<file path="src/rtl/board_io_ctrl.sv">
// Board key debouncer and LED driver sharing one millisecond-style tick timebase.
// Define BOARD_IO_LED_PWM_EN to build the PWM counter; otherwise LED mode 11 lights steadily.
`default_nettype none

module board_io_ctrl #(
    parameter int NUM_KEYS       = 3,
    parameter int NUM_LEDS       = 3,
    parameter int TICK_DIV       = 50000,
    parameter int DEBOUNCE_TICKS = 20,
    parameter int BLINK_TICKS    = 250,
    parameter bit KEY_ACTIVE_LOW = 1'b1,
    parameter bit LED_ACTIVE_LOW = 1'b1
) (
    input  logic                  CLK,
    input  logic                  RSTN,
    input  logic [NUM_KEYS-1:0]   KEY_RAW,
    output logic [NUM_KEYS-1:0]   KEY_LEVEL,
    output logic [NUM_KEYS-1:0]   KEY_PRESS,
    output logic [NUM_KEYS-1:0]   KEY_RELEASE,
    input  logic [2*NUM_LEDS-1:0] LED_MODE,
    input  logic [8*NUM_LEDS-1:0] LED_DUTY,
    output logic [NUM_LEDS-1:0]   LED_OUT,
    output logic                  TICK
);

    localparam int TICK_W = $clog2(TICK_DIV);
    localparam int DB_W   = (DEBOUNCE_TICKS > 1) ? $clog2(DEBOUNCE_TICKS) : 1;
    localparam int BL_W   = (BLINK_TICKS > 1) ? $clog2(BLINK_TICKS) : 1;

    localparam logic [TICK_W-1:0]   TICK_LAST    = TICK_W'(TICK_DIV - 1);
    localparam logic [DB_W-1:0]     DB_LAST      = DB_W'(DEBOUNCE_TICKS - 1);
    localparam logic [BL_W-1:0]     BLINK_LAST   = BL_W'(BLINK_TICKS - 1);
    localparam logic [NUM_KEYS-1:0] KEY_IDLE_RAW = {NUM_KEYS{KEY_ACTIVE_LOW}};
    localparam logic [NUM_LEDS-1:0] LED_POL      = {NUM_LEDS{LED_ACTIVE_LOW}};

    typedef enum logic [1:0] {
        LED_OFF   = 2'b00,
        LED_ON    = 2'b01,
        LED_BLINK = 2'b10,
        LED_PWM   = 2'b11
    } led_mode_e;

    // Timebase
    logic [TICK_W-1:0] tick_cnt_q, tick_cnt_d;
    logic              tick_q, tick_d;

    // Key path
    logic [NUM_KEYS-1:0] sync1_q, sync1_d;
    logic [NUM_KEYS-1:0] sync2_q, sync2_d;
    logic [NUM_KEYS-1:0] key_pressed;
    logic [NUM_KEYS-1:0] level_q, level_d;
    logic [NUM_KEYS-1:0] press_q, press_d;
    logic [NUM_KEYS-1:0] release_q, release_d;
    logic [DB_W-1:0]     db_cnt_q [NUM_KEYS];
    logic [DB_W-1:0]     db_cnt_d [NUM_KEYS];

    // LED path
    logic [BL_W-1:0]     blink_cnt_q, blink_cnt_d;
    logic                blink_phase_q, blink_phase_d;
    logic [NUM_LEDS-1:0] led_lit;
    logic [NUM_LEDS-1:0] led_out_q, led_out_d;

    // TICK is registered: it is high while the counter sits at its last value.
    always_comb begin
        tick_cnt_d = (tick_cnt_q == TICK_LAST) ? '0 : tick_cnt_q + TICK_W'(1);
        tick_d     = (tick_cnt_d == TICK_LAST);
    end

    always_comb begin
        sync1_d     = KEY_RAW;
        sync2_d     = sync1_q;
        key_pressed = sync2_q ^ KEY_IDLE_RAW;
    end

    // NOTE: every variable gets a default before any branch so no path leaves it unassigned (no latches).
    always_comb begin
        level_d   = level_q;
        press_d   = '0;
        release_d = '0;
        for (int k = 0; k < NUM_KEYS; k++) begin
            db_cnt_d[k] = db_cnt_q[k];
            if (key_pressed[k] == level_q[k]) begin
                db_cnt_d[k] = '0;
            end else if (tick_q) begin
                if (db_cnt_q[k] == DB_LAST) begin
                    level_d[k]   = key_pressed[k];
                    press_d[k]   = key_pressed[k];
                    release_d[k] = ~key_pressed[k];
                    db_cnt_d[k]  = '0;
                end else begin
                    db_cnt_d[k] = db_cnt_q[k] + DB_W'(1);
                end
            end
        end
    end

    always_comb begin
        blink_cnt_d   = blink_cnt_q;
        blink_phase_d = blink_phase_q;
        if (tick_q) begin
            if (blink_cnt_q == BLINK_LAST) begin
                blink_cnt_d   = '0;
                blink_phase_d = ~blink_phase_q;
            end else begin
                blink_cnt_d = blink_cnt_q + BL_W'(1);
            end
        end
    end

`ifdef BOARD_IO_LED_PWM_EN
    logic [7:0] pwm_cnt_q, pwm_cnt_d;

    always_comb pwm_cnt_d = pwm_cnt_q + 8'd1;

    always_ff @(posedge CLK or negedge RSTN) begin
        if (!RSTN) pwm_cnt_q <= '0;
        else       pwm_cnt_q <= pwm_cnt_d;
    end
`else
    logic duty_unused;
    assign duty_unused = ^LED_DUTY;
`endif

    always_comb begin
        led_lit = '0;
        for (int i = 0; i < NUM_LEDS; i++) begin
            case (led_mode_e'(LED_MODE[2*i +: 2]))
                LED_OFF:   led_lit[i] = 1'b0;
                LED_ON:    led_lit[i] = 1'b1;
                LED_BLINK: led_lit[i] = blink_phase_q;
`ifdef BOARD_IO_LED_PWM_EN
                LED_PWM:   led_lit[i] = (pwm_cnt_q < LED_DUTY[8*i +: 8]);
`else
                LED_PWM:   led_lit[i] = 1'b1;
`endif
                default:   led_lit[i] = 1'b0;
            endcase
        end
        led_out_d = led_lit ^ LED_POL;
    end

    // NOTE: state flops use non-blocking assignments so every flop samples pre-edge values.
    always_ff @(posedge CLK or negedge RSTN) begin
        if (!RSTN) begin
            tick_cnt_q    <= '0;
            tick_q        <= 1'b0;
            sync1_q       <= KEY_IDLE_RAW;
            sync2_q       <= KEY_IDLE_RAW;
            level_q       <= '0;
            press_q       <= '0;
            release_q     <= '0;
            // NOTE: the per-key counter array is small control state, so it is reset like any flop.
            for (int k = 0; k < NUM_KEYS; k++) db_cnt_q[k] <= '0;
            blink_cnt_q   <= '0;
            blink_phase_q <= 1'b0;
            led_out_q     <= LED_POL;
        end else begin
            tick_cnt_q    <= tick_cnt_d;
            tick_q        <= tick_d;
            sync1_q       <= sync1_d;
            sync2_q       <= sync2_d;
            level_q       <= level_d;
            press_q       <= press_d;
            release_q     <= release_d;
            for (int k = 0; k < NUM_KEYS; k++) db_cnt_q[k] <= db_cnt_d[k];
            blink_cnt_q   <= blink_cnt_d;
            blink_phase_q <= blink_phase_d;
            led_out_q     <= led_out_d;
        end
    end

    assign TICK        = tick_q;
    assign KEY_LEVEL   = level_q;
    assign KEY_PRESS   = press_q;
    assign KEY_RELEASE = release_q;
    assign LED_OUT     = led_out_q;

endmodule

`default_nettype wire

</file>
<file path="config.mk">
export PLATFORM = ihp-sg13g2
export DESIGN_NAME = board_io_ctrl
export DESIGN_NICKNAME = d
export VERILOG_FILES = /design/src/rtl/board_io_ctrl.sv
export SDC_FILE = /design/constraint.sdc
export NUM_CORES = 1
export LEC_CHECK = 0
export ABC_AREA = 1
export BUFFER_PORTS_ARGS = -buffer_cell sg13g2_buf_2
export CORE_UTILIZATION = 30
export CTS_BUF_LIST = sg13g2_buf_4 sg13g2_buf_8 sg13g2_buf_16
export DETAILED_ROUTE_END_ITERATION = 16
export PLACE_DENSITY_LB_ADDON = 0.12
export SLEW_MARGIN = 30
export SYNTH_ARGS = -nofsm -noshare
export SYNTH_HDL_FRONTEND = slang
export SYNTH_SLANG_ARGS = --single-unit
export TNS_END_PERCENT = 5
</file>
<file path="constraint.sdc">
create_clock -name CLK -period 4.35 [get_ports CLK]
set_input_delay 0.2175 -clock CLK [delete_from_list [all_inputs] [get_ports CLK]]
set_output_delay 0.2175 -clock CLK [all_outputs]
set_load 0.01 [all_outputs]
</file>
# --- Word level (Yosys, flattened, before mapping) ---
# Index checks and enable logic that the tools add are counted.
word_totals:
  ff_bits: 59
  latch_bits: 0
  ramBits: 0
  romBits: 0
  input_bits: 35
  output_inout_bits: 13
  word_cells: 92
  memories: 0
classes:
  n_addsub: 5
  mul: 0
  div: 0
  magnitude_cmp: 0
  n_eq_ne: 18
  shift: 0
  mux: 32
  bitwise: 9
  n_reduce_logical: 13
op_table:
  columns: ["operator", "n"]
  rows:
  - ["$mux 5", 9]
  - ["$eq 16x16->1 const B", 2]
  - ["$mux 1", 18]
  - ["$add 16x1->16 const B", 1]
  - ["$mux 16", 1]
  - ["$add 5x1->5 const B", 3]
  - ["$eq 5x5->1 const B", 3]
  - ["$eq 2x2->1 const B", 6]
  - ["$pmux 1 s3", 3]
  - ["$reduce_and 3->1", 3]
  - ["$add 8x1->8 const B", 1]
  - ["$eq 8x8->1 const B", 1]
  - ["$mux 8", 1]
  - ["$not 1->1", 7]
  - ["$eq 2x1->1 const B", 3]
  - ["$logic_not 2->1", 3]
  - ["$not 3->3", 2]
  - ["$reduce_bool 2->1", 3]
  - ["$reduce_or 2->1", 3]
  - ["$eq 1x1->1", 3]
  - ["$reduce_and 2->1", 1]

# --- Logic depth before layout (Yosys ltp) ---
# Gate-level depths: netlist of the first run.
depth:
  depth_word: 5
  depth_mapped: 13
  depth_no_buf: 13

# --- Worst setup path after synthesis of the first run ---
# OpenSTA, ideal clock, no wires.
synth_path:
  kind: "reg-to-reg"
  from: "register tick_cnt_q[1]"
  to: "register tick_q (netlist: TICK)"
  setup_ns: 0.122
  t_arrival_ns: 1.254
  t_required_ns: 4.228
  slack_ns: 2.974
  stages_incl_launch_ff: 11
  n_path_buf: 0
  period_less_slack_ns: 1.376
  cell_sequence: "dfrbpq_1 -> nand2_2 -> nor2_2 -> nand3_1 -> nor2b_2 -> nand3_1 -> nor2_2 -> nand4_1 -> o21ai_1 -> nand3_1 -> nor2_1"
synth_via:
  elab_chain_cells: 3
  elab_cells_between_ends: 4
  classes_between: "1 x add/sub; 2 x eq/ne; 1 x mux"
synth_rtl:
  columns: ["element", "line", "rtl"]
  rows:
  - ["start, declared", "44", "logic [TICK_W-1:0] tick_cnt_q, tick_cnt_d;"]
  - ["start signal, assigned", "158", "tick_cnt_q <= tick_cnt_d;"]
  - ["$add 16x1->16 / $eq 16x16->1 (equally long branches)", "65", "tick_cnt_d = (tick_cnt_q == TICK_LAST) ? '0 : tick_cnt_q + TICK_W'(1);"]
  - ["$mux 16 (*)", "65", null]
  - ["$eq 16x16->1 (*)", "66", "tick_d = (tick_cnt_d == TICK_LAST);"]
  - ["via tick_d", "45", "logic tick_q, tick_d;"]
  - ["end signal, assigned", "159", "tick_q <= tick_d;"]
  - ["end, declared", "45", null]
# The timed path passes the listed nets; every way through them passes the cells marked *.
# A chain may end at the register's enable or synchronous reset.

# --- Final worst setup path of the first run ---
# Ends and elaborated chain as after synthesis.

==> results.toml, run 1 <==
[floorplan]
core_sq_um = 15210
ios = 48
die-area_sq_um = 25930
tapCellCount = 0
start_util = 0.3132
placement_rows = 32
die_h_microns = 161.0
fp.dieW_microns = 161.0

[final_layout]
finish.instance_area_sq_um = 5984
nFillCells = 945
final_nets = 385
fin_util = 0.3934
syn_to_final_growth_pct = 25.59
stdcell_count = 353
diodes = 0
multi_input_area_sq_um = 1589
register_area_sq_um = 2890
drive_above_1_share = 0.1275

[synth]
yosysSeqAreaShare = 0.6066
netlist.top_cell.by_area = "dfrbpq_1"
ys_top_cells_by_area = "dfrbpq_1 (61%), nand2_1 (6.5%), inv_1 (5.8%)"
mappedNetlistArea_sq_um = 4765
synth_xor_area_frac = 0.03656
synth_comb_area_leader = "simple AND/OR/NAND/NOR gates"
synthSimpleGateAreaFrac = 0.2510
synth.distinct_cells = 23
ys_warn_count = 1
synth_nets = 322
synth_top_cell_area_share = 0.6066
avgSynthCellArea_sq_um = 16.60
postSynthCellCount = 287
ys_seq_elements = 59
synth_compound_area_frac = 0.04607
synthMuxAreaShare = 0

[power]
power_mw = 1.521
peakVddDrop_mv = 2.472
p_leak_nw = 612.0
p_per_area_nw_per_um2 = 254.2

[global_routing]
antenna_found_initial = 0
grt_pass1_wl_microns = 11810
grt_usage = 0.04057
grt_max_degree = 17
grt_pass1_vias = 2019
gr-total-overflow = 0

[clock_tree]
cts_resized = 0
clockBufferDepth = 2
clk_latency_ns = 0.45
cts_tree = "done"
cts_sinks = 59
path_clk_slew_ns = 0.03
cts_setup_buffers = 0
ctsRootBufferMaster = "buf_4"
htreeDepth = 4
numCtsBuffers = 17

[worst_setup_path]
path_common_cell = "nand3_1"
worstPathCellList = "nand2_2, nor2_2, nand3_1, nor2b_2, nand3_1, nor2_2, nand4_1, o21ai_1, nand3_1, nor2_1"
crit_required_ns = 4.68
arrival_ns = 1.92
critPathBufInv = 0
cpPeakStageDelay_ns = 0.22
end_kind = "flop"
start_kind = "flop"
worst-path-max-fanout = 5
crit_family = "simple AND/OR/NAND/NOR gates"
crit_slowest_cell = "dfrbpq_1"
critical_path_class = "flop to flop"

[routing]
num_vias = 1901
routed_wl_microns = 6923
via_per_inst = 5.385
drtAntennaViolNets = 0
routedWlPerCell_microns = 19.61
drtIter0Drc = 110
drc = 0
drtPass1Iterations = 4

[placement]
postPlaceCellArea_sq_um = 5053
dp.cells = 321
dp_hpwl_microns = 5023
io_buffers = 23
gp_congestion = 0.4432

[timing]
fin_skew_ns = 0.007718
tns_ns = 0
fmax_mhz = 628.9
finalCritPeriodShare = 0.3655
setup_viol = 0
fanout_violations = 1
slew_headroom = 0.8707
rsz0062_at_grt = "false"
tightestPinTransition_ns = 0.3243
fin_crit_ns = 1.590
drv_slew = 0
hold_viol = 0

[run]
drv_cap = 0

[worst_hold_path]
worst_hold_path_type = "flop to flop"

[outcome]
violations = "max-fanout violations"
outcome = "finished, violations left"
==> sequential cells by signal (all words and copies together), names as in the netlist <==
signal and flops:
tick_cnt_q 16, db_cnt_q 15, LED_OUT 3, blink_phase_q 1
blink_cnt_q 8, KEY_RELEASE 3, sync2_q 3, KEY_PRESS 3
KEY_LEVEL 3, TICK 1, sync1_q 3
==> Yosys cell counts <==
cell type	instances
dfrbpq_1	59
inv_1	51
nand2_1	43
nor2_1	29
nor3_1	28
nand3_1	13
xnor2_1	10
o21ai_1	9
nand4_1	8
a21oi_1	7
nor2b_1	6
a21o_1	5
nand2b_1	3
nor4_1	3
and2_1	2
nand2_2	2
nor2_2	2
xor2_1	2
a22oi_1	1
and3_1	1
buf_1	1
nand3b_1	1
nor2b_2	1
==> power breakdown <==
| part | internal [mW] | total, mW | switching (mW) |
|---|---|---|---|
| clock network | 0.564 | 0.768 | 0.204 |
| registers | 0.730 | 0.731 | 0.000953 |
| logic | 0.0102 | 0.0215 | 0.0112 |
| total | 1.30 | 1.52 | 0.216 |
==> cells by family (layout without fill, tap and decap cells) <==
group | after synthesis | count (layout)
xor gates and xnor gates | 12 | 12
buffers and inverters | 52 | 118
and+or+nand+nor | 142 | 142
AOI/OAI and AO/OA | 22 | 22
DFF | 59 | 59
==> cell type report <==
cell class	count	share of cell area
clock inverters	5	0.004548
inverters	51	0.04639
repair buffers	45	0.07671
multi-input cells	176	0.2656
clock buffers	17	0.1237
flip-flops and latches	59	0.4830
==> layer usage <==
| metal | vias up | global-route usage | wire (microns) | share of wire |
|---|---|---|---|---|
| Metal3 | 12 | 0.06448 | 2948 | 0.43 |
| Metal5 | - | 0 | 0 | 0 |
| Metal1 | 1091 | - | - | - |
| Metal4 | 0 | 0 | 25 | 0.0036 |
| Metal2 | 798 | 0.1021 | 3949 | 0.57 |
==> layout by cell type, fill, tap and decap left out, types with 3 or more instances in the layout <==
| master | Yosys | final |
|---|---|---|
| nand2b_1 | 3 | 3 |
| dfrbpq_1 | 59 | 59 |
| nor3_1 | 28 | 28 |
| o21ai_1 | 9 | 9 |
| nand2_1 | 43 | 43 |
| xnor2_1 | 10 | 10 |
| nor2_1 | 29 | 29 |
| dlygate4sd3_1 | 0 | 10 |
| nor2b_1 | 6 | 6 |
| nand3_1 | 13 | 13 |
| nand4_1 | 8 | 8 |
| a21o_1 | 5 | 5 |
| nor4_1 | 3 | 3 |
| buf_16 | 0 | 16 |
| inv_1 | 51 | 56 |
| a21oi_1 | 7 | 7 |
| buf_2 | 0 | 23 |
| buf_1 | 1 | 12 |
==> final timing paths <==
check                              startpoint        endpoint  slack [ns]  depth (start not counted)
worst max-delay path            tick_cnt_q[1]            TICK        2.76                         10
worst min-delay path               sync1_q[1]      sync2_q[1]        0.19                          0
worst max register to register  tick_cnt_q[1]            TICK        2.76                         10
worst min register to register     sync1_q[1]      sync2_q[1]        0.19                          0
max in group asynchronous                RSTN     db_cnt_q[9]        3.13                          6
min in group asynchronous                RSTN  tick_cnt_q[10]        0.34                          2
==> stage by stage <==
step | hold WS [ns] | worst slack, ns
4_1_cts | 0.1897 | 2.726
2_1_floorplan | 0.1836 | 2.974
6_report | 0.1901 | 2.760
3_5_place_dp | 0.1855 | 2.754
3_3_place_gp | 0.1848 | 2.766
5_1_grt | 0.1880 | 2.503
==> repair_timing <==
| action | CTS | global route |
|---|---|---|
| hold buffers | 10 | 0 |
| endpoints found under the hold margin | 9 | 0 |
| endpoints found under the setup margin | 0 | 0 |
Note: power is estimated with default switching activity, not from simulation.
==> run 2: changes to the inputs <==
ABC_AREA = 0   (was 1)
clock period = 1.6 ns   (was 4.35 ns; I/O delays follow)
==> results.toml, run 2 <==
[outcome]
outcome = "finished, violations left"
violations = "max-fanout violations"

[timing]
fin_skew_ns = 0.006562
finalCritPeriodShare = 0.7504
setup_viol = 0
tightestPinTransition_ns = 0.3247
slew_headroom = 0.8705
fin_crit_ns = 1.201
tns_ns = 0
rsz0062_at_grt = "false"
hold_viol = 0
drv_slew = 0
fanout_violations = 1
fmax_mhz = 832.9

[clock_tree]
holdBufCountCts = 10
clockBufferDepth = 2
cts_tree = "done"
ctsRootBufferMaster = "buf_4"
cts_sinks = 59
numCtsBuffers = 17
path_clk_slew_ns = 0.03
htreeDepth = 4
clk_latency_ns = 0.45
cts_resized = 0
cts_setup_buffers = 0

[synth]
ys_seq_elements = 59
ys_warn_count = 1
yosysSeqAreaShare = 0.6186
ys_top_cells_by_area = "dfrbpq_1 (62%), xnor2_1 (5.6%), nor2_1 (4.5%)"
synth_nets = 273
netlist.top_cell.by_area = "dfrbpq_1"
avgSynthCellArea_sq_um = 19.63
mappedNetlistArea_sq_um = 4672
ys.flop_type = "dfrbpq_1"
synth.distinct_cells = 25
postSynthCellCount = 238
yosysMostFrequentCell = "dfrbpq_1"
synth_top_cell_area_share = 0.6186
synthTopCellsByCount = "dfrbpq_1 (59), nor2_1 (29), inv_1 (20)"

[worst_setup_path]
arrival_ns = 1.52
worst-path-max-fanout = 7
critical_path_class = "flop to flop"
start_kind = "flop"
end_kind = "flop"
crit_required_ns = 1.92

[floorplan]
core_sq_um = 15040
placement_rows = 32
tapCellCount = 0
fp.dieW_microns = 159.8
die_h_microns = 159.8
ios = 48
die-area_sq_um = 25530
start_util = 0.3107

[final_layout]
diodes = 0
final_nets = 334
layout_commonest_cell = "dfrbpq_1"
final_cell_mix = "dfrbpq_1 (59), nor2_1 (29), inv_1 (25)"
finish.instance_area_sq_um = 5862
top_regs = "tick_cnt_q x16, db_cnt_q x15, blink_cnt_q x8"
drive_above_1_share = 0.1490
syn_to_final_growth_pct = 25.48
largest_reg_flops = 16
regMostFlops = "tick_cnt_q"

[placement]
gp_congestion = 0.4746
postPlaceCellArea_sq_um = 4932
io_buffers = 23
dp_hpwl_microns = 4499

[global_routing]
grt_pass1_vias = 1788
grt_usage = 0.03787
grt_max_degree = 17
antenna_found_initial = 0
grt_pass1_wl_microns = 10810
gr-total-overflow = 0

[run]
drv_cap = 0

[power]
power_mw = 4.129
p_per_area_nw_per_um2 = 704.3
peakVddDrop_mv = 8.875
p_leak_nw = 612.3

[routing]
routedWlPerCell_microns = 21.70
routed_wl_microns = 6552
via_per_inst = 5.801
drtPass1Iterations = 4
drtAntennaViolNets = 0
num_vias = 1752
drtIter0Drc = 63
drc = 0

[worst_hold_path]
worst_hold_path_type = "input pin to flop"
-- run 2: final cells by class --
cell class,instances,area (sq um)
inverter,20,108.9
multi-input combinational,157,1642
timing repair buffer,44,453.6
clock buffer,17,740.3
clock inverter,5,27.22
fill,922,9175
sequential,59,2890
-- run 2: report_power, final --
part / total, mW / switching, mW / internal, mW
logic: 0.0580 / 0.0302 / 0.0278
clock network: 2.08 / 0.549 / 1.53
registers: 1.99 / 0.00208 / 1.99
-- run 2: critical path, cell delays in order (launching register included) --
cell	delay, ns
dfrbpq_1	0.25
and4_1	0.28
nand4_1	0.26
or3_1	0.21
a21oi_1	0.08
-- run 2: cells by family (layout without fill, tap and decap cells) --
group           after synthesis  in the layout  share of synthesized area
simple gates                103            103                     0.2047
flops                        59             59                     0.6186
xor+xnor                     29             29                    0.09010
compound gates               22             22                    0.04505
buf+inv                      22             86                    0.02990
mux                           3              3                    0.01165
-- run 2: final timing paths --
| kind | slack [ns] | from | to | cells after the start |
|---|---|---|---|---|
| max | 0.40 | tick_cnt_q[1] | tick_cnt_q[15] | 4 |
| min | 0.09 | KEY_RAW[1] | sync1_q[1] | 3 |
| max reg2reg | 0.40 | tick_cnt_q[1] | tick_cnt_q[15] | 4 |
| min reg2reg | 0.19 | sync1_q[0] | sync2_q[0] | 0 |
| max in group asynchronous | 0.86 | RSTN | tick_cnt_q[5] | 4 |
| min in group asynchronous | 0.21 | RSTN | KEY_LEVEL[0] | 2 |
-- run 2: layer usage --
layer   wire [microns]  share of wire  vias up  GRT usage
Metal3            3019           0.46        2    0.06435
Metal4               2        0.00031        0          0
Metal2            3531           0.54      772    0.09001
Metal5               0              0        -          0
Metal1               -              -      978          -
-- run 2: stage by stage --
stage | util | cells | setup slack (ns) | hold WS (ns)
floorplan | - | 238 | 0.5903 | 0.1308
global placement | 0.3279 | 270 | 0.4133 | 0.1845
detailed placement | 0.3279 | 270 | 0.4024 | 0.1850
CTS | 0.3898 | 302 | 0.3889 | 0.07184
global route | 0.3898 | 302 | 0.2873 | 0.06987
finish | 0.3898 | 302 | 0.3994 | 0.09270
==> run 3: changes to the inputs <==
clock period = 1.2 ns   (was 1.6 ns; I/O delays follow)
==> results.toml, run 3 (synthesis gave the netlist of run 2 again) <==
[timing]
finalCritPeriodShare = 0.9037
fmax_mhz = 922.1
fin_crit_ns = 1.084
fanout_violations = 1
setup_ws_ns = 0.1155
rsz0062_at_grt = "false"
drv_slew = 0
slew_headroom = 0.8713
fin_skew_ns = 0.004177
tightestPinTransition_ns = 0.3227
hold_viol = 0
tns_ns = 0
setup_viol = 0

[power]
share_seq_of_total_power = 0.482
power_mw = 5.495
p_leak_nw = 607.0
peakVddDrop_mv = 11.59
clkPwrFrac = 0.503
switching_share = 0.1393
p_per_area_nw_per_um2 = 915.6
combPwrFrac = 0.014
cell_internal_pwr_mw = 4.729
netSwitchingPower_uw = 765.5

[final_layout]
top_regs = "tick_cnt_q x16, db_cnt_q x15, blink_cnt_q x8"
stdcell_count = 319
final_nets = 351
syn_to_final_growth_pct = 28.47
layout_commonest_cell = "dfrbpq_1"
final_cell_mix = "dfrbpq_1 (59), nor2_1 (29), buf_2 (27)"
drive_above_1_share = 0.1536
regMostFlops = "tick_cnt_q"
fin_util = 0.3991
diodes = 0
largest_reg_flops = 16

[run]
drv_cap = 0

[global_routing]
grt_pass1_wl_microns = 11090
grt_pass1_vias = 1921
grt_usage = 0.03833
grt_max_degree = 17
antenna_found_initial = 0
gr-total-overflow = 0

[worst_hold_path]
worst_hold_path_type = "input pin to flop"
holdPathStages = 3

[clock_tree]
path_clk_slew_ns = 0.03
cts_sinks = 59
cts_tree = "done"
cts_setup_buffers = 0
htreeDepth = 4
clk_latency_ns = 0.45
ctsRootBufferMaster = "buf_4"
numCtsBuffers = 17
clockBufferDepth = 2

[worst_setup_path]
end_kind = "flop"
worst-path-max-fanout = 6
start_kind = "flop"
r2r_cells = 4
critical_path_class = "flop to flop"
arrival_ns = 1.42
crit_required_ns = 1.53

[routing]
num_vias = 1815
drtAntennaViolNets = 0
via_per_inst = 5.690
routedWlPerCell_microns = 20.53
drc = 0
drtPass1Iterations = 4
routed_wl_microns = 6550
drtIter0Drc = 58

[placement]
post-place-ws_ns = 0.09300
dp_hpwl_microns = 4714
io_buffers = 23
dp.cells = 287
gp_congestion = 0.4708

[floorplan]
die_h_microns = 159.8
die-area_sq_um = 25530
tapCellCount = 0
ios = 48
placement_rows = 32
core_sq_um = 15040
start_util = 0.3107
fp.dieW_microns = 159.8

[outcome]
outcome = "finished, violations left"
violations = "max-fanout violations"
==> run 3: worst max-delay path: stages (launching register included) <==
cell	delay [ns]
dfrbpq_1	0.24
buf_2	0.14
nand3_1	0.11
nor4_1	0.26
mux2_1	0.22
==> run 3: path summary, 6_finish.rpt <==
kind                            startpoint             to  slack, ns
worst min-delay path            KEY_RAW[1]     sync1_q[1]       0.08
max in group asynchronous             RSTN  tick_cnt_q[2]       0.55
min in group asynchronous             RSTN   db_cnt_q[13]       0.22
worst min register to register  sync1_q[0]     sync2_q[0]       0.19
worst max register to register        TICK   KEY_LEVEL[2]       0.12
worst max-delay path                  TICK   KEY_LEVEL[2]       0.12
==> run 3: stage by stage <==
stage | hold WS, ns | instance area [sq um]
4_1_cts | 0.05854 | 5991
2_1_floorplan | 0.1108 | 4672
5_1_grt | 0.05590 | 6002
3_3_place_gp | 0.1709 | 5060
3_5_place_dp | 0.1717 | 5060
6_report | 0.07790 | 6002
==> run 3: per-layer routing <==
metal / share of wire / GRT usage / routed length (microns) / vias to the layer above
Metal1: - / - / - / 1014
Metal2: 0.54 / 0.09036 / 3526 / 799
Metal3: 0.46 / 0.06570 / 3018 / 2
Metal4: 0.00076 / 0 / 5 / 0
Metal5: 0 / 0 / 0 / -
==> run 3: final cells by class <==
| cell class | instances | area, sq um |
|---|---|---|
| inverters | 20 | 108.9 |
| fillers | 911 | 9036 |
| multi-input cells | 157 | 1653 |
| clock buffers | 17 | 740.3 |
| flip-flops and latches | 59 | 2890 |
| repair buffers | 61 | 582.4 |
| clock inverters | 5 | 27.22 |
==> run 3: what timing repair did <==
item / CTS / global route
endpoints found under the hold margin: 9 / 0
endpoints found under the setup margin: 0 / 1
hold buffers: 10 / 0
resized for setup: 0 / 1
==> run 3: power by group through the flow <==
stage / combinational, mW / clock, mW / sequential (mW)
finish: 0.0791 / 2.77 / 2.65
global route: 0.0886 / 2.92 / 2.65
CTS: 0.0818 / 2.82 / 2.65
detailed placement: 0.0622 / 0 / 2.68
global placement: 0.0622 / 0 / 2.68
floorplan: 0.0108 / 0 / 2.68
